### src/rtl/uart_tx_if.sv
// -----------------------------------------------------------------------------
// uart_tx_if: word handshake between the CPU side and the UART transmitter.
//   data_i        word to send (driven by master)
//   data_valid_i  request to send data_i (driven by master)
//   ready_o       transmitter holding register empty (driven by slave)
// A transfer happens on a clock edge where data_valid_i && ready_o.
// -----------------------------------------------------------------------------
interface uart_tx_if #(
  parameter int unsigned DATA_W = 8
);
  logic [DATA_W-1:0] data_i;
  logic              data_valid_i;
  logic              ready_o;

  modport master (output data_i, output data_valid_i, input ready_o);
  modport slave  (input data_i, input data_valid_i, output ready_o);
endinterface

### src/rtl/uart_tx.sv
// -----------------------------------------------------------------------------
// uart_tx: UART transmitter. Accepts words over a valid/ready handshake into a
// one-entry holding register and shifts them out as start/data(LSB first)/stop
// frames, back-to-back when the next word is already queued.
//
// Optional feature: define UART_TX_PARITY_EN to insert an even-parity bit
// after the MSB of every frame.
//
// Ports:
//   clk_i        single clock
//   reset_i      synchronous, active-high reset
//   bus_if       slave side of uart_tx_if (data_i, data_valid_i, ready_o)
//   tx_o         serial line, idle high, registered
//   busy_o       frame in progress or word pending in the holding register
//   done_strb_o  one-cycle pulse on the last cycle of each stop bit
// -----------------------------------------------------------------------------
module uart_tx #(
  parameter int unsigned UART_DATA_LENGTH           = 8,
  parameter int unsigned TX_COUNTER_BITWIDTH        = 3,
  parameter int unsigned BAUD_COUNTS_PER_BIT        = 521,
  parameter int unsigned BAUD_RATE_COUNTER_BITWIDTH = 10
) (
  input  logic       clk_i,
  input  logic       reset_i,
  uart_tx_if.slave   bus_if,
  output logic       tx_o,
  output logic       busy_o,
  output logic       done_strb_o
);

  localparam int unsigned DW = UART_DATA_LENGTH;
  localparam int unsigned IW = TX_COUNTER_BITWIDTH;
  localparam int unsigned BW = BAUD_RATE_COUNTER_BITWIDTH;

  typedef enum logic [2:0] {
    stIDLE,
    stSTARTBIT,
    stSENDING,
`ifdef UART_TX_PARITY_EN
    stPARITY,
`endif
    stSTOPBIT
  } state_e;

  state_e          state_q, state_d;
  logic [BW-1:0]   baud_q, baud_d;
  logic [IW-1:0]   idx_q, idx_d;
  logic [DW-1:0]   shift_q, shift_d;
  logic [DW-1:0]   hold_q, hold_d;
  logic            hold_full_q, hold_full_d;
  logic            tx_q, tx_d;
  logic            done_q, done_d;
`ifdef UART_TX_PARITY_EN
  logic            par_q, par_d;
`endif

  logic bit_end;
  assign bit_end = (baud_q == BW'(BAUD_COUNTS_PER_BIT));

  // State and datapath registers
  always_ff @(posedge clk_i) begin
    if (reset_i) begin
      state_q     <= stIDLE;
      baud_q      <= '0;
      idx_q       <= '0;
      shift_q     <= '0;
      hold_q      <= '0;
      hold_full_q <= 1'b0;
      tx_q        <= 1'b1;
      done_q      <= 1'b0;
`ifdef UART_TX_PARITY_EN
      par_q       <= 1'b0;
`endif
    end else begin
      state_q     <= state_d;
      baud_q      <= baud_d;
      idx_q       <= idx_d;
      shift_q     <= shift_d;
      hold_q      <= hold_d;
      hold_full_q <= hold_full_d;
      tx_q        <= tx_d;
      done_q      <= done_d;
`ifdef UART_TX_PARITY_EN
      par_q       <= par_d;
`endif
    end
  end

  // Next-state, handshake and line-level logic. tx and done are derived from
  // the current state so the line lags the FSM by exactly one cycle throughout.
  always_comb begin
    state_d     = state_q;
    baud_d      = baud_q;
    idx_d       = idx_q;
    shift_d     = shift_q;
    hold_d      = hold_q;
    hold_full_d = hold_full_q;
    tx_d        = 1'b1;
    done_d      = 1'b0;
`ifdef UART_TX_PARITY_EN
    par_d       = par_q;
`endif

    // Accept only into an empty holding register; a load below only happens
    // when it is full, so the two never collide.
    if (bus_if.data_valid_i && !hold_full_q) begin
      hold_d      = bus_if.data_i;
      hold_full_d = 1'b1;
    end

    if (state_q == stIDLE || bit_end) baud_d = '0;
    else                              baud_d = baud_q + BW'(1);

    unique case (state_q)
      stIDLE: begin
        tx_d = 1'b1;
        if (hold_full_q) begin
          shift_d     = hold_q;
          hold_full_d = 1'b0;
          idx_d       = '0;
`ifdef UART_TX_PARITY_EN
          par_d       = 1'b0;
`endif
          state_d     = stSTARTBIT;
        end
      end
      stSTARTBIT: begin
        tx_d = 1'b0;
        if (bit_end) begin
          idx_d   = '0;
          state_d = stSENDING;
        end
      end
      stSENDING: begin
        tx_d = shift_q[0];
        if (bit_end) begin
          shift_d = shift_q >> 1;
          idx_d   = idx_q + IW'(1);
`ifdef UART_TX_PARITY_EN
          par_d   = par_q ^ shift_q[0];
`endif
          if (idx_q == IW'(UART_DATA_LENGTH - 1)) begin
`ifdef UART_TX_PARITY_EN
            state_d = stPARITY;
`else
            state_d = stSTOPBIT;
`endif
          end
        end
      end
`ifdef UART_TX_PARITY_EN
      stPARITY: begin
        tx_d = par_q;
        if (bit_end) state_d = stSTOPBIT;
      end
`endif
      stSTOPBIT: begin
        tx_d = 1'b1;
        if (bit_end) begin
          done_d = 1'b1;
          // Chain straight into the next frame when a word is waiting.
          if (hold_full_q) begin
            shift_d     = hold_q;
            hold_full_d = 1'b0;
            idx_d       = '0;
`ifdef UART_TX_PARITY_EN
            par_d       = 1'b0;
`endif
            state_d     = stSTARTBIT;
          end else begin
            state_d = stIDLE;
          end
        end
      end
      default: state_d = stIDLE;
    endcase
  end

  assign tx_o           = tx_q;
  assign done_strb_o    = done_q;
  assign busy_o         = (state_q != stIDLE) || hold_full_q;
  assign bus_if.ready_o = !hold_full_q;

endmodule
### src/flat_wrapper.sv
// flat-port wrapper written by rule: the top's interface ports become plain ports
module uart_tx_flat 
#(
  parameter int unsigned UART_DATA_LENGTH           = 8,
  parameter int unsigned TX_COUNTER_BITWIDTH        = 3,
  parameter int unsigned BAUD_COUNTS_PER_BIT        = 521,
  parameter int unsigned BAUD_RATE_COUNTER_BITWIDTH = 10
)
  (clk_i, reset_i, tx_o, busy_o, done_strb_o, bus_if_data_i, bus_if_data_valid_i, bus_if_ready_o);
  uart_tx_if bus_if_i ();
  input  logic clk_i;
  input  logic reset_i;
  output logic tx_o;
  output logic busy_o;
  output logic done_strb_o;
  input wire logic [$bits(bus_if_i.data_i)-1:0] bus_if_data_i;
  input wire logic [$bits(bus_if_i.data_valid_i)-1:0] bus_if_data_valid_i;
  output wire logic [$bits(bus_if_i.ready_o)-1:0] bus_if_ready_o;
  assign bus_if_i.data_i = bus_if_data_i;
  assign bus_if_i.data_valid_i = bus_if_data_valid_i;
  assign bus_if_ready_o = bus_if_i.ready_o;
  uart_tx #(.UART_DATA_LENGTH(UART_DATA_LENGTH), .TX_COUNTER_BITWIDTH(TX_COUNTER_BITWIDTH), .BAUD_COUNTS_PER_BIT(BAUD_COUNTS_PER_BIT), .BAUD_RATE_COUNTER_BITWIDTH(BAUD_RATE_COUNTER_BITWIDTH)) u_core (.clk_i(clk_i), .reset_i(reset_i), .bus_if(bus_if_i), .tx_o(tx_o), .busy_o(busy_o), .done_strb_o(done_strb_o));
endmodule
### config.mk
export PLATFORM = asap7
export DESIGN_NAME = uart_tx_flat
export DESIGN_NICKNAME = d
export VERILOG_FILES = /design/src/rtl/uart_tx_if.sv /design/src/rtl/uart_tx.sv /design/src/flat_wrapper.sv
export SDC_FILE = /design/constraint.sdc
export NUM_CORES = 1
export LEC_CHECK = 0
export ABC_AREA = 1
export BUFFER_PORTS_ARGS = -buffer_cell BUFx3_ASAP7_75t_R
export CORE_UTILIZATION = 40
export CORNER = TC
export DETAILED_ROUTE_END_ITERATION = 6
export PLACE_DENSITY = 0.6
export SLEW_MARGIN = 20
export SYNTH_ARGS = -nofsm -noshare
export SYNTH_HDL_FRONTEND = slang
export SYNTH_SLANG_ARGS = --single-unit
### constraint.sdc
# times in ps, capacitances in fF
create_clock -name clk_i -period 700 [get_ports clk_i]
set_input_delay 140 -clock clk_i [delete_from_list [all_inputs] [get_ports clk_i]]
set_output_delay 140 -clock clk_i [all_outputs]
set_load 1 [all_outputs]
### asap7_excerpts/config.mk
# Excerpt of asap7/config.mk
# A value set with ?= is a default, which the design's own settings replace.
export DONT_USE_CELLS          = *x1p*_ASAP7* *xp*_ASAP7*
export DONT_USE_CELLS          += SDF* ICG*
export IO_PLACER_H             ?= M4
export IO_PLACER_V             ?= M5
export MIN_ROUTING_LAYER       ?= M2
export MIN_CLK_ROUTING_LAYER   ?= M4
export MAX_ROUTING_LAYER       ?= M7
### asap7_excerpts/tech.lef
# Excerpt of asap7/lef/asap7_tech_1x_201209.lef
LAYER M2
  TYPE ROUTING ;
  DIRECTION HORIZONTAL ;
  WIDTH 0.018 ;
  PITCH 0.045 0.036 ;
END M2
LAYER M3
  TYPE ROUTING ;
  DIRECTION VERTICAL ;
  PITCH 0.036 ;
  WIDTH 0.018 ;
END M3
LAYER M4
  TYPE ROUTING ;
  DIRECTION HORIZONTAL ;
  PITCH 0.048 ;
  WIDTH 0.024 ;
END M4
LAYER M5
  TYPE ROUTING ;
  DIRECTION VERTICAL ;
  PITCH 0.048 ;
  WIDTH 0.024 ;
END M5
LAYER M6
  TYPE ROUTING ;
  DIRECTION HORIZONTAL ;
  PITCH 0.064 ;
  WIDTH 0.032 ;
END M6
LAYER M7
  TYPE ROUTING ;
  DIRECTION VERTICAL ;
  PITCH 0.064 ;
  WIDTH 0.032 ;
  TYPE ROUTING ;
  DIRECTION VERTICAL ;
END M7
# Excerpt of asap7/lef/asap7sc7p5t_28_R_1x_220121a.lef
SITE asap7sc7p5t
  CLASS CORE ;
  SIZE 0.054 BY 0.270 ;
END asap7sc7p5t
### asap7_excerpts/setRC.tcl
# Excerpt of asap7/setRC.tcl
# Resistance in kohm and capacitance in fF, per um of wire. Final timing uses extracted values instead.
set_layer_rc -layer M2 -resistance 4.62311E-02 -capacitance 1.84542E-01
set_layer_rc -layer M3 -resistance 3.63251E-02 -capacitance 1.53955E-01
set_layer_rc -layer M4 -resistance 2.03083E-02 -capacitance 1.89434E-01
set_layer_rc -layer M5 -resistance 1.93005E-02 -capacitance 1.71593E-01
set_layer_rc -layer M6 -resistance 1.18619E-02 -capacitance 1.76146E-01
set_layer_rc -layer M7 -resistance 1.25311E-02 -capacitance 1.47030E-01
set_wire_rc -signal -resistance 3.23151E-02 -capacitance 1.73323E-01
set_wire_rc -clock -resistance 5.13971E-02 -capacitance 1.44549E-01
### asap7_excerpts/cells.lib
/* An excerpt, not the whole library; the values are those that the flow read. Cells: for some kinds
   of gate, the type with the most instances after synthesis of run 1. Some cells of the worst setup
   path after synthesis of run 1 are included. Some of that path's arcs have their delay table, with
   only the index points near the path's slews and loads. All files have the units and conditions of
   the first. Everything else is left out. */
/* asap7/lib/NLDM/asap7sc7p5t_INVBUF_RVT_TT_nldm_220122.lib.gz */
library (asap7sc7p5t_INVBUF_RVT_TT_nldm_211120) {
  delay_model : table_lookup;
  capacitive_load_unit (1,ff);
  leakage_power_unit : "1pW";
  time_unit : "1ps";
  voltage_unit : "1V";
  nom_temperature : 25;
  nom_voltage : 0.7;
  operating_conditions (PVT_0P7V_25C) {
    process : 1;
    temperature : 25;
    voltage : 0.7;
  }
  lu_table_template (delay_template_7x7_x1) {
    variable_1 : input_net_transition;
    variable_2 : total_output_net_capacitance;
  }
  cell (BUFx2_ASAP7_75t_R) {
    area : 0.0729;
    pin (Y) {
      direction : output;
      function : "A";
      timing () {
        related_pin : "A";
        timing_sense : positive_unate;
        timing_type : combinational;
        cell_rise (delay_template_7x7_x1) {
          index_1 ("10, 20, 40, 80");
          index_2 ("2.88, 5.76");
          values ( \
            "22.2233, 28.3809", \
            "25.515, 31.5351", \
            "31.04, 37.1229", \
            "38.488, 44.615" \
          );
        }
        cell_fall (delay_template_7x7_x1) {
          index_1 ("5, 10");
          index_2 ("2.88, 5.76, 11.52");
          values ( \
            "21.5177, 26.7805, 36.4587", \
            "23.2247, 28.4881, 38.1668" \
          );
        }
      }
    }
    pin (A) {
      direction : input;
      capacitance : 0.534279;
      rise_capacitance : 0.534279;
      fall_capacitance : 0.53423;
    }
  }
  cell (INVx1_ASAP7_75t_R) {
    area : 0.04374;
    leakage_power () {
      value : 51.1588;
    }
    pin (Y) {
      direction : output;
      function : "!A";
      timing () {
        related_pin : "A";
        timing_sense : negative_unate;
        timing_type : combinational;
        cell_rise (delay_template_7x7_x1) {
          index_1 ("20, 40");
          index_2 ("0.72, 1.44, 2.88, 5.76");
          values ( \
            "11.5932, 15.2686, 21.1646, 32.4575", \
            "15.6899, 20.6986, 28.2361, 39.9619" \
          );
        }
      }
    }
    pin (A) {
      direction : input;
      capacitance : 0.619928;
      rise_capacitance : 0.619928;
      fall_capacitance : 0.619647;
    }
  }
}
/* asap7/lib/NLDM/asap7sc7p5t_SEQ_RVT_TT_nldm_220123.lib */
library (asap7sc7p5t_SEQ_RVT_TT_nldm_220123) {
  cell (DFFHQNx1_ASAP7_75t_R) {
    area : 0.2916;
    leakage_power () {
      value : 229.737;
    }
    pin (QN) {
      direction : output;
      function : "IQN";
    }
    pin (CLK) {
      direction : input;
      capacitance : 0.474736;
      rise_capacitance : 0.474467;
      fall_capacitance : 0.474736;
    }
    pin (D) {
      direction : input;
      capacitance : 0.558822;
      rise_capacitance : 0.558822;
      fall_capacitance : 0.555706;
    }
    ff (IQN,IQNN) {
      clocked_on : "CLK";
      next_state : "!D";
    }
  }
}
/* asap7/lib/NLDM/asap7sc7p5t_SIMPLE_RVT_TT_nldm_211120.lib.gz */
library (asap7sc7p5t_SIMPLE_RVT_TT_nldm_211120) {
  lu_table_template (delay_template_7x7_x1) {
    variable_1 : input_net_transition;
    variable_2 : total_output_net_capacitance;
  }
  cell (AND4x2_ASAP7_75t_R) {
    area : 0.11664;
    pin (Y) {
      direction : output;
      function : "(A * B * C * D)";
      timing () {
        related_pin : "B";
        timing_sense : positive_unate;
        timing_type : combinational;
        cell_rise (delay_template_7x7_x1) {
          index_1 ("20, 40");
          index_2 ("1.44, 2.88");
          values ( \
            "37.5603, 42.3004", \
            "42.3381, 47.066" \
          );
        }
      }
    }
    pin (A) {
      direction : input;
      capacitance : 0.594102;
      rise_capacitance : 0.593134;
      fall_capacitance : 0.594102;
    }
    pin (B) {
      direction : input;
      capacitance : 0.551155;
      rise_capacitance : 0.551155;
      fall_capacitance : 0.540222;
    }
    pin (C) {
      direction : input;
      capacitance : 0.548683;
      rise_capacitance : 0.548683;
      fall_capacitance : 0.536434;
    }
    pin (D) {
      direction : input;
      capacitance : 0.565816;
      rise_capacitance : 0.565816;
      fall_capacitance : 0.553128;
    }
  }
  cell (NAND2x1_ASAP7_75t_R) {
    area : 0.08748;
    leakage_power () {
      value : 91.2355;
    }
    pin (Y) {
      direction : output;
      function : "(!A) + (!B)";
    }
    pin (A) {
      direction : input;
      capacitance : 0.990183;
      rise_capacitance : 0.990183;
      fall_capacitance : 0.953971;
    }
    pin (B) {
      direction : input;
      capacitance : 0.990331;
      rise_capacitance : 0.988843;
      fall_capacitance : 0.990331;
    }
  }
}
=== Word level (Yosys, flattened, before mapping) ===
Cells that the tools add are included.

* Register bits after elaboration: 35
* Bits of input ports: 11
* Output and inout bits: 4
* Word-level logic and storage cells: 56

* Add/subtract/negate cells: 2
* Equality and inequality tests: 10
* Mux-type cells: 22
* Bitwise gates (word level): 1
* Reduce and logical (&&, ||, !) cells: 13

{| class="wikitable"
|+ Operator list
! kind !! number
|-
| $mux W3 || 9
|-
| $mux W8 || 3
|-
| $pmux W3 S4 || 2
|-
| $pmux W8 S3 || 1
|-
| $add A10 B1 Y10 const B || 1
|-
| $eq A10 B10 Y1 const B || 1
|-
| $ne A2 B1 Y1 const B || 5
|-
| $eq A3 B2 Y1 const B || 2
|-
| $reduce_bool A3 Y1 || 2
|-
| $mux W1 || 5
|-
| $reduce_and A5 Y1 || 1
|-
| $pmux W1 S2 || 2
|-
| $reduce_and A4 Y1 || 1
|-
| $reduce_bool A4 Y1 || 1
|-
| $reduce_or A2 Y1 || 2
|-
| $add A3 B1 Y3 const B || 1
|-
| $eq A3 B1 Y1 const B || 1
|-
| $eq A3 B3 Y1 const B || 1
|-
| $logic_not A3 Y1 || 1
|-
| $reduce_and A3 Y1 || 1
|-
| $logic_or A1 B1 Y1 || 2
|-
| $logic_and A1 B1 Y1 || 1
|-
| $logic_not A1 Y1 || 1
|-
| $not A1 Y1 || 1
|}

=== Depth between registers and ports, before layout ===
Gate-level depths: netlist of run 1.

* Depth in word-level cells: 6
* Gate-level depth with buffers: 8
* Gate-level depth less buffers: 8

=== Worst setup path after synthesis of run 1 ===
Ideal clock, no wire load.

* Path type: in2reg
* Start point: in reset_i
* End point: reg u_core.done_q, in the netlist u_core.done_strb_o
* Setup time: 20.5 ps
* Arrival time: 254.0 ps
* Required time: 679.5 ps
* Setup slack: 425.5 ps
* Stages on the path: 4
* Buffers on the path: 2
* Path through: BUFx2 > INVx1 > BUFx2 > AND4x2

* Word-level cells in the longest chain between the ends: 1

{| class="wikitable"
|+ RTL lines
! element !! line !! text
|-
| start, declared || flat_wrapper.sv:12 || <nowiki>input logic reset_i;</nowiki>
|-
| $reduce_or A2 Y1 (no line) || - ||
|-
| end signal, assigned || uart_tx.sv:82 || <nowiki>done_q <= done_d;</nowiki>
|-
| end, declared || uart_tx.sv:52 || <nowiki>logic done_q, done_d;</nowiki>
|}

No other way between the ends.
A chain may end at the register's enable or synchronous reset.

=== Worst setup path in the final report of run 1 ===
* Start point: reg u_core.state_q[0]
* End point: out busy_o

* Word-level cells in the longest chain between the ends: 2

{| class="wikitable"
|+ RTL lines
! element !! line !! text
|-
| start, declared || uart_tx.sv:45 || <nowiki>state_e state_q, state_d;</nowiki>
|-
| start signal, assigned || uart_tx.sv:63 || <nowiki>state_q <= stIDLE;</nowiki>
|-
| start signal, assigned || uart_tx.sv:75 || <nowiki>state_q <= state_d;</nowiki>
|-
| $reduce_bool A3 Y1 || uart_tx.sv:181 || <nowiki>assign busy_o = (state_q != stIDLE) || hold_full_q;</nowiki>
|-
| $logic_or A1 B1 Y1 || uart_tx.sv:181 ||
|-
| end, declared || flat_wrapper.sv:14 || <nowiki>output logic busy_o;</nowiki>
|}

No other way between the ends.

=== The excerpt's cells in the synthesized netlist of run 1 ===
{| class="wikitable"
|+ Cells by type
! cell !! number !! area of all instances (sq um)
|-
| DFFHQNx1 || 34 || 9.914
|-
| NAND2x1 || 28 || 2.449
|-
| INVx1 || 28 || 1.225
|-
| BUFx2 || 5 || 0.364
|-
| AND4x2 || 1 || 0.117
|-
| types not in the excerpt (20) || 123 || 14.493
|-
| total || 219 || 28.562
|}

=== Slew, load and delay along the worst setup path after synthesis of run 1 ===
Ideal clock, no wire load.

* Path type: in2reg
* Arrival at the input port: 140.0 ps

{| class="wikitable"
|+ Arc by arc
! cell !! pins !! edges !! input transition (ps) !! fanout !! load (fF) !! cell delay (ps) !! arrival at the output (ps)
|-
| BUFx2 || A -> Y || fall -> fall || 0.0 || 7 || 6.12 || 25.7 || 165.7
|-
| INVx1 || A -> Y || fall -> rise || 24.8 || 2 || 2.46 || 21.0 || 186.7
|-
| BUFx2 || A -> Y || rise -> rise || 27.0 || 10 || 4.78 || 31.4 || 218.1
|-
| AND4x2 || B -> Y || rise -> rise || 25.0 || 1 || 0.56 || 35.9 || 254.0
|}

* Arrival time: 254.0 ps
* Required time: 679.5 ps
* Setup slack: 425.5 ps

==> impl_metrics.tcl, run 1 <==
set metrics [dict create \
    vias 1699 \
    wl_per_cell_um 1.42 \
    grt_pass1_vias 1636 \
    finalNetCount 241 \
    m4WireLength_um 19 \
    multi_input_area_um2 16.0 \
    final_area_um2 31.1 \
    grt_usage 0.0509 \
    yosysSeqAreaShare 0.347 \
    syn-cell-area_um2 28.6 \
    m2_usage 0.115 \
    layout_common_cells "34 x DFFHQNx1, 28 x INVx1, 28 x NAND2x1, 25 x OAI21x1, 19 x NOR2x1" \
    regArea_um2 9.91 \
    yosys_register_bits 34 \
    holdBufCountCts 0 \
    synth.largest_area_cell "DFFHQNx1" \
    layout-drive-gt1-share 0.230 \
    place_ws_ps 387 \
    drt-initial-drc-count 24 \
    dpl_cell_area_um2 30.6 \
    pin_count 15 \
    fin_util 0.441 \
    grt_pass1_wl_um 718 \
    criticalPathCategory "register to primary output" \
    ys_warn_count 1 \
    worstPathRequired_ps 560 \
    maxCapViolCount 0 \
    io_buffers 14 \
    drc 0 \
    synthTopCellsByArea "DFFHQNx1 35%, OAI21x1 10%, NAND3x1 9.0%" \
    firstDrtPassIters 2 \
    cts_inserted_buffers 5 \
    layout_commonest_cell "DFFHQNx1" \
    rows 31 \
    cts_tree "done" \
    clock_skew_ps 3.78 \
    synth_area_per_cell_um2 0.130 \
    synth_nets 230 \
    drt-total-wl_um 416 \
    path_max_fanout 5 \
    start_util 0.405 \
    min_period_ps 358 \
    m4_usage 0.0169 \
    m2_length_um 179 \
    antenna_cells 0 \
    setup_viol 0 \
    h-tree-depth 2 \
    instances_no_fill 292 \
    dieWidth_um 10.5 \
    worst_slack_ps 342 \
    start_kind "register" \
    run_status "finished clean" \
    path_clk_slew_ps 33 \
    wl_m3_um 203 \
    core-area_um2 70.5 \
    maxSlewViolCount 0 \
    synth_cell_types 25 \
    synthesis.instances 219 \
    cts_root_buf "BUFx2" \
    tightest_slew_ps 182 \
    use_m3 0.0993 \
    dieArea_um2 109 \
    final.period_utilization 0.512 \
    antenna_left 0 \
    end_kind "primary output" \
    gp_congestion 0.513 \
    fmax_mhz 2790 \
    busiest_layer "M2" \
    yosysTopAreaCellShare 0.347 \
    cts.sinks 34 \
    rsz0062_at_grt "no" \
    clock_latency_ps 51 \
    ir_drop_mv 1.40 \
    hold_viol 0 \
    hp-class "register to register" \
    relSlewSlack 0.430 \
    power_density_nw_per_um2 5630 \
    cts-resized-gates 0 \
    cts_setup_buffers 0 \
    syn_to_final_growth_pct 8.93 \
    drt-vias-per-instance 5.82 \
    grt_max_degree 18 \
    cts_buffer_depth 2 \
    p_leak_uw 0.0250 \
    n_fill_cell 358 \
    die_height_um 10.5 \
    dp.final_hpwl_um 310 \
    arrival_ps 218 \
    grt_overflow_total 0 \
    dp_cells 285 \
    fin_tns_setup_ps 0 \
]
-- Yosys cell counts, drive strengths merged --
cell type	count
AND2	5
AND3	3
AND4	1
AO21	3
AOI21	17
BUF	10
DFFHQN	34
INV	34
NAND2	34
NAND3	16
NOR2	20
NOR3	4
OA21	2
OA211	8
OAI21	25
OR3	1
XNOR2	1
XOR2	1
-- registers in the layout (all words and copies together) (netlist names) --
name                count
u_core.shift_q          8
u_core.hold_q           8
u_core.idx_q            3
u_core.baud_q          10
u_core.done_strb_o      1
u_core.tx_o             1
u_core.state_q          2
u_core.hold_full_q      1
-- final cells by class --
| cell class | count | share of cell area |
|---|---|---|
| clock inverter | 1 | 0.00234 |
| sequential | 34 | 0.319 |
| inverter | 34 | 0.0520 |
| tap | 62 | 0.0581 |
| timing repair buffer | 14 | 0.0394 |
| multi-input combinational | 141 | 0.514 |
| clock buffer | 6 | 0.0155 |
-- where the power goes --
part	switching, uW	internal (uW)	total (uW)
Combinational	54.4	18.4	72.8
Clock	19.6	10.5	30.1
Sequential	5.80	66.3	72.1
-- routing by layer --
| layer | up-vias | share of wire |
|---|---|---|
| M7 | - | 0 |
| M6 | 0 | 0 |
| M5 | 0 | 0.034 |
| M4 | 18 | 0.046 |
| M3 | 47 | 0.49 |
| M2 | 913 | 0.43 |
| M1 | 721 | - |
-- logic make-up after synthesis --
| logic type | after synthesis | share of synthesized area |
|---|---|---|
| AND/OR/NAND/NOR | 84 | 0.328 |
| AO/OA/AOI/OAI | 55 | 0.221 |
| buffers and inverters | 44 | 0.0929 |
| flip-flops | 34 | 0.347 |
| XOR/XNOR | 2 | 0.0112 |
-- worst paths after layout --
check | end | slack [ps] | from | depth (start not counted)
min reg2reg | u_core.shift_q[0] | 63 | u_core.shift_q[0] | 3
max | busy_o | 342 | u_core.state_q[0] | 4
min | u_core.shift_q[0] | 63 | u_core.shift_q[0] | 3
max reg2reg | u_core.baud_q[9] | 395 | u_core.state_q[0] | 5
-- critical path, stage by stage (launching register included) --
cell and delay [ps]:
DFFHQNx1 83, NAND2x2 32, NOR2x1 14, INVx1 17
BUFx3 21
-- metrics by stage --
stage | hold WS (ps) | power (uW)
2_1_floorplan | 61.5 | 145
3_3_place_gp | 64.5 | 148
3_5_place_dp | 64.8 | 148
4_1_cts | 64.1 | 176
5_1_grt | 66.0 | 181
6_report | 63.2 | 175
No activity file was read; power rests on OpenSTA's default activity.
==> run 2: changes to the inputs <==
--- a/config.mk
+++ b/config.mk
@@ -10,7 +10,7 @@
 export CORE_UTILIZATION = 40
 export CORNER = TC
 export DETAILED_ROUTE_END_ITERATION = 6
-export PLACE_DENSITY = 0.6
+export PLACE_DENSITY = 0.62
 export SLEW_MARGIN = 20
 export SYNTH_ARGS = -nofsm -noshare
 export SYNTH_HDL_FRONTEND = slang
==> constraint.sdc (replaced) <==
# times in ps, capacitances in fF
create_clock -name clk_i -period 313 [get_ports clk_i]
set_input_delay 62.6 -clock clk_i [delete_from_list [all_inputs] [get_ports clk_i]]
set_output_delay 62.6 -clock clk_i [all_outputs]
set_load 1 [all_outputs]
==> run 2 against run 1 <==
Cell count rose by 1.0%. Non-clock buffer count rose by 3. Clock power grew 110%. Clock skew increased by 0.77 ps. Flip-flop and latch count unchanged. Critical endpoint unchanged. Sequential power increased by 120%.
==> impl_metrics.tcl, run 2 (same netlist as run 1, synthesis figures left out) <==
set metrics [dict create \
    run_status "finished clean" \
    start_kind "register" \
    power_density_nw_per_um2 12700 \
    finalNetCount 244 \
    worst_slack_ps 29.0 \
    worstPathRequired_ps 250 \
    start_util 0.405 \
    pin_count 15 \
    ir_drop_mv 2.80 \
    fin_tns_setup_ps 0 \
    p_sw_uw 177 \
    cp_top_family "flip-flops" \
    clock_skew_ps 4.55 \
    worstPathCellList "NAND2x2, NOR2x1, INVx1, BUFx3" \
    final_area_um2 31.4 \
    grt_pass1_vias 1643 \
    wl_per_cell_um 1.41 \
    cts_tree "done" \
    ff2ff_setup_slack_ps 44 \
    core-area_um2 70.5 \
    die_height_um 10.5 \
    min_period_ps 284 \
    dieWidth_um 10.5 \
    firstDrtPassIters 2 \
    end_kind "primary output" \
    path_max_fanout 5 \
    criticalPathCategory "register to primary output" \
    hp-class "input pin to register" \
    rows 31 \
    p_sw_frac 0.444 \
    layout_commonest_cell "DFFHQNx1" \
    h-tree-depth 2 \
    grt_pass1_wl_um 721 \
    largest-register "u_core.baud_q" \
    holdWs_ps 37.9 \
    path_clk_slew_ps 31 \
    regArea_um2 9.91 \
    drt-total-wl_um 415 \
    drc 0 \
    place_ws_ps 45.2 \
    clock_power_share 0.160 \
    rsz0062_at_grt "no" \
    internal_power_uw 221 \
    largest_reg_flops 10 \
    maxCapViolCount 0 \
    combPwrFrac 0.434 \
    cts-resized-gates 0 \
    arrival_ps 221 \
    dieArea_um2 109 \
    p_leak_uw 0.0255 \
    grt_max_degree 18 \
    drt-vias-per-instance 5.77 \
    multi_input_area_um2 16.0 \
    dp.final_hpwl_um 305 \
    critPathMaxStageDelay_ps 83 \
    relSlewSlack 0.510 \
    maxSlewViolCount 0 \
    cts_setup_buffers 0 \
    tightest_slew_ps 157 \
    holdBufCountCts 0 \
    layout-drive-gt1-share 0.240 \
    cts_inserted_buffers 5 \
    cts_root_buf "BUFx2" \
    cts_buffer_depth 2 \
    largestRegisters "u_core.baud_q (10), u_core.hold_q (8), u_core.shift_q (8)" \
    grt_overflow_total 0 \
    final.period_utilization 0.907 \
    gp_congestion 0.519 \
    n_fill_cell 385 \
    drt-initial-drc-count 33 \
    cts.sinks 34 \
    antenna_cells 0 \
    syn_to_final_growth_pct 9.90 \
    fmax_mhz 3520 \
    antenna_left 0 \
    vias 1701 \
    crit_buf_inv 2 \
    setup_viol 0 \
    clock_latency_ps 51 \
    pwr-share-seq 0.406 \
    io_buffers 14 \
    dpl_cell_area_um2 30.9 \
    hold_viol 0 \
    layout_common_cells "34 x DFFHQNx1, 28 x INVx1, 28 x NAND2x1, 25 x OAI21x1, 19 x NOR2x1" \
    grt_usage 0.0515 \
    cpMaxStageDelayCell "DFFHQNx1" \
]
## run 2: layout make-up
| class | instances | share of cell area |
|---|---|---|
| multi-input cells | 141 | 0.510 |
| flip-flops and latches | 34 | 0.316 |
| well taps | 62 | 0.0576 |
| inverters | 34 | 0.0516 |
| repair buffers | 17 | 0.0492 |
| clock buffers | 7 | 0.0163 |
## run 2: layer usage
layer | global-route usage | vias up | wire length [um] | part of all wire
M3 | 0.0916 | 33 | 187 | 0.45
M1 | - | 727 | - | -
M6 | 0 | 0 | 0 | 0
M5 | 0.0195 | 0 | 15 | 0.036
M7 | 0 | - | 0 | 0
M4 | 0.0191 | 17 | 18 | 0.043
M2 | 0.123 | 924 | 193 | 0.47
## run 2: path summary, 6_finish.rpt
kind	start	end	cells after the start
max	u_core.state_q[0]	busy_o	4
min	bus_if_data_i[2]	u_core.hold_q[2]	2
max reg2reg	u_core.state_q[0]	u_core.shift_q[6]	6
min reg2reg	u_core.shift_q[0]	u_core.shift_q[0]	3
## run 2: metrics by stage
step	power, uW	utilization	instances
floorplan	324	-	219
global placement	341	0.438	288
detailed placement	341	0.438	288
CTS	401	0.445	295
global route	414	0.445	295
finish	397	0.445	295
## run 2: power by group through the flow
| stage | sequential, uW | clock, uW | combinational, uW |
|---|---|---|---|
| floorplan | 166 | 0 | 158 |
| finish | 161 | 63.5 | 173 |
| global placement | 167 | 0 | 174 |
| global route | 162 | 69.8 | 182 |
| detailed placement | 167 | 0 | 174 |
| CTS | 161 | 65.6 | 174 |
==> run 3: changes to the inputs <==
--- a/config.mk
+++ b/config.mk
@@ -7,11 +7,11 @@
 export LEC_CHECK = 0
 export ABC_AREA = 1
 export BUFFER_PORTS_ARGS = -buffer_cell BUFx3_ASAP7_75t_R
+export CORE_MARGIN = 3
 export CORE_UTILIZATION = 40
 export CORNER = TC
 export DETAILED_ROUTE_END_ITERATION = 6
 export PLACE_DENSITY = 0.62
-export SLEW_MARGIN = 20
 export SYNTH_ARGS = -nofsm -noshare
 export SYNTH_HDL_FRONTEND = slang
 export SYNTH_SLANG_ARGS = --single-unit
==> run 3 against run 2 <==
First-iteration DRC count fell by 3.0%. Via count shrank 0.94%. Register-to-register slack improved by 3 ps. Sequential power hardly changed. Highest routed layer unchanged. Largest power group unchanged. Flip-flop and latch count unchanged. Worst setup slack improved by 5.6 ps. Critical path type unchanged. Maximum frequency rose by 2.0%. Clock skew grew 0.38 ps. Global-route usage shrank 2.4 points. Die area grew 91%. Clock power down 1%. Cell count is 0.34% lower.
==> impl_metrics.tcl, run 3 (same netlist as run 1, synthesis figures left out) <==
set metrics [dict create \
    cp_top_family "flip-flops" \
    min_period_ps 278 \
    criticalPathCategory "register to primary output" \
    clock_latency_ps 51 \
    firstDrtPassIters 4 \
    vias 1685 \
    h-tree-depth 2 \
    hp-class "input pin to register" \
    ir_drop_mv 2.95 \
    grt_pass1_wl_um 762 \
    wl_per_cell_um 1.54 \
    end_kind "primary output" \
    path_clk_slew_ps 31 \
    dieArea_um2 209 \
    drt-total-wl_um 452 \
    arrival_ps 216 \
    crit_buf_inv 2 \
    p_sw_uw 176 \
    grt_max_degree 18 \
    relSlewSlack 0.497 \
    clock_skew_ps 4.93 \
    tightest_slew_ps 161 \
    antenna_cells 0 \
    p_leak_uw 0.0256 \
    ff2ff_setup_slack_ps 48 \
    hold_viol 0 \
    layout-drive-gt1-share 0.244 \
    pin_count 15 \
    cts_tree "done" \
    io_buffers 14 \
    cp.depth 4 \
    core-area_um2 68.2 \
    dp.final_hpwl_um 346 \
    grt_usage 0.0277 \
    fmax_mhz 3590 \
    dieWidth_um 14.5 \
    critPathMaxStageDelay_ps 82 \
    cts_setup_buffers 0 \
    fin_tns_setup_ps 0 \
    pwr-share-seq 0.402 \
    die_height_um 14.5 \
    clock_power_share 0.157 \
    timing.reg2reg.worst_path_depth 8 \
    final.period_utilization 0.889 \
    holdPathStages 2 \
    worstSetupStartpoint "u_core.state_q[0]" \
    cpMaxStageDelayCell "DFFHQNx1" \
    layout_commonest_cell "DFFHQNx1" \
    r2r_start "u_core.state_q[1]" \
    largest_reg_flops 10 \
    gp_congestion 0.507 \
    endpoint "busy_o" \
    antenna_left 0 \
    path_max_fanout 5 \
    combPwrFrac 0.441 \
    fin_util 0.460 \
    p_sw_frac 0.440 \
    holdBufCountCts 0 \
    syn_to_final_growth_pct 10.0 \
    worstPathRequired_ps 250 \
    drt-initial-drc-count 32 \
    grt_overflow_total 0 \
    run_status "finished clean" \
    internal_power_uw 224 \
    cts.sinks 34 \
    rr_endpoint "u_core.state_q[0]" \
    maxCapViolCount 0 \
    largestRegisters "u_core.baud_q (10), u_core.hold_q (8), u_core.shift_q (8)" \
    maxSlewViolCount 0 \
    setup_viol 0 \
    p_total_uw 400 \
    cts_inserted_buffers 5 \
    cts-resized-gates 0 \
    grt_pass1_vias 1631 \
    rsz0062_at_grt "no" \
    cts_buffer_depth 2 \
    start_util 0.419 \
    drt-vias-per-instance 5.73 \
    rows 30 \
    largest-register "u_core.baud_q" \
    worstPathCellList "NAND2x2, NOR2x1, INVx1, BUFx3" \
    start_kind "register" \
    drc 0 \
    layout_common_cells "34 x DFFHQNx1, 28 x INVx1, 28 x NAND2x1, 25 x OAI21x1, 19 x NOR2x1" \
    cts_root_buf "BUFx2" \
    power_density_nw_per_um2 12700 \
    finalNetCount 245 \
    worstHoldStart "bus_if_data_i[1]" \
]
==> run 3: cell count changes in the layout (fill, tap and decap cells not counted), sizes merged <==
| cell | delta |
|---|---|
| BUF | +1 |
==> run 3: worst min path at each step <==
stage,endpoint
after global routing,u_core.hold_q[1]
final,u_core.hold_q[1]
after global placement,u_core.shift_q[0]
after CTS,u_core.hold_q[1]
after detailed placement,u_core.shift_q[0]
after floorplan,u_core.shift_q[0]
==> run 3: metrics by stage <==
stage / setup WS, ps / instances / hold WS (ps) / instance area (um^2)
after detailed placement: 49.0 / 287 / 64.4 / 30.9
after floorplan: 76.6 / 219 / 61.5 / 28.6
after global placement: 50.6 / 287 / 64.4 / 30.9
final: 34.6 / 294 / 37.5 / 31.4
after global routing: 22.7 / 294 / 32.9 / 31.4
after CTS: 31.3 / 294 / 35.6 / 31.4
==> run 3: metal layers <==
layer / routed length [um] / up-vias / global-route usage
M7: 0 / - / 0
M3: 202 / 51 / 0.0482
M1: - / 729 / -
M6: 0 / 0 / 0
M4: 37 / 12 / 0.0144
M5: 14 / 0 / 0.0101
M2: 197 / 893 / 0.0633
==> run 3: area by class of cell <==
type	instances	area [um^2]
Fill cell	383	36.8
Multi-Input combinational cell	141	16.0
Sequential cell	34	9.91
Tap cell	60	1.75
Timing Repair Buffer	18	1.63
Inverter	34	1.62
Clock buffer	7	0.510
==> run 3: power groups by stage <==
stage | clock (uW) | combinational (uW) | sequential [uW]
final | 62.7 | 176 | 161
after global routing | 69.3 | 187 | 162
after CTS | 64.9 | 180 | 161
after detailed placement | 0 | 179 | 167
after global placement | 0 | 179 | 167
after floorplan | 0 | 158 | 166
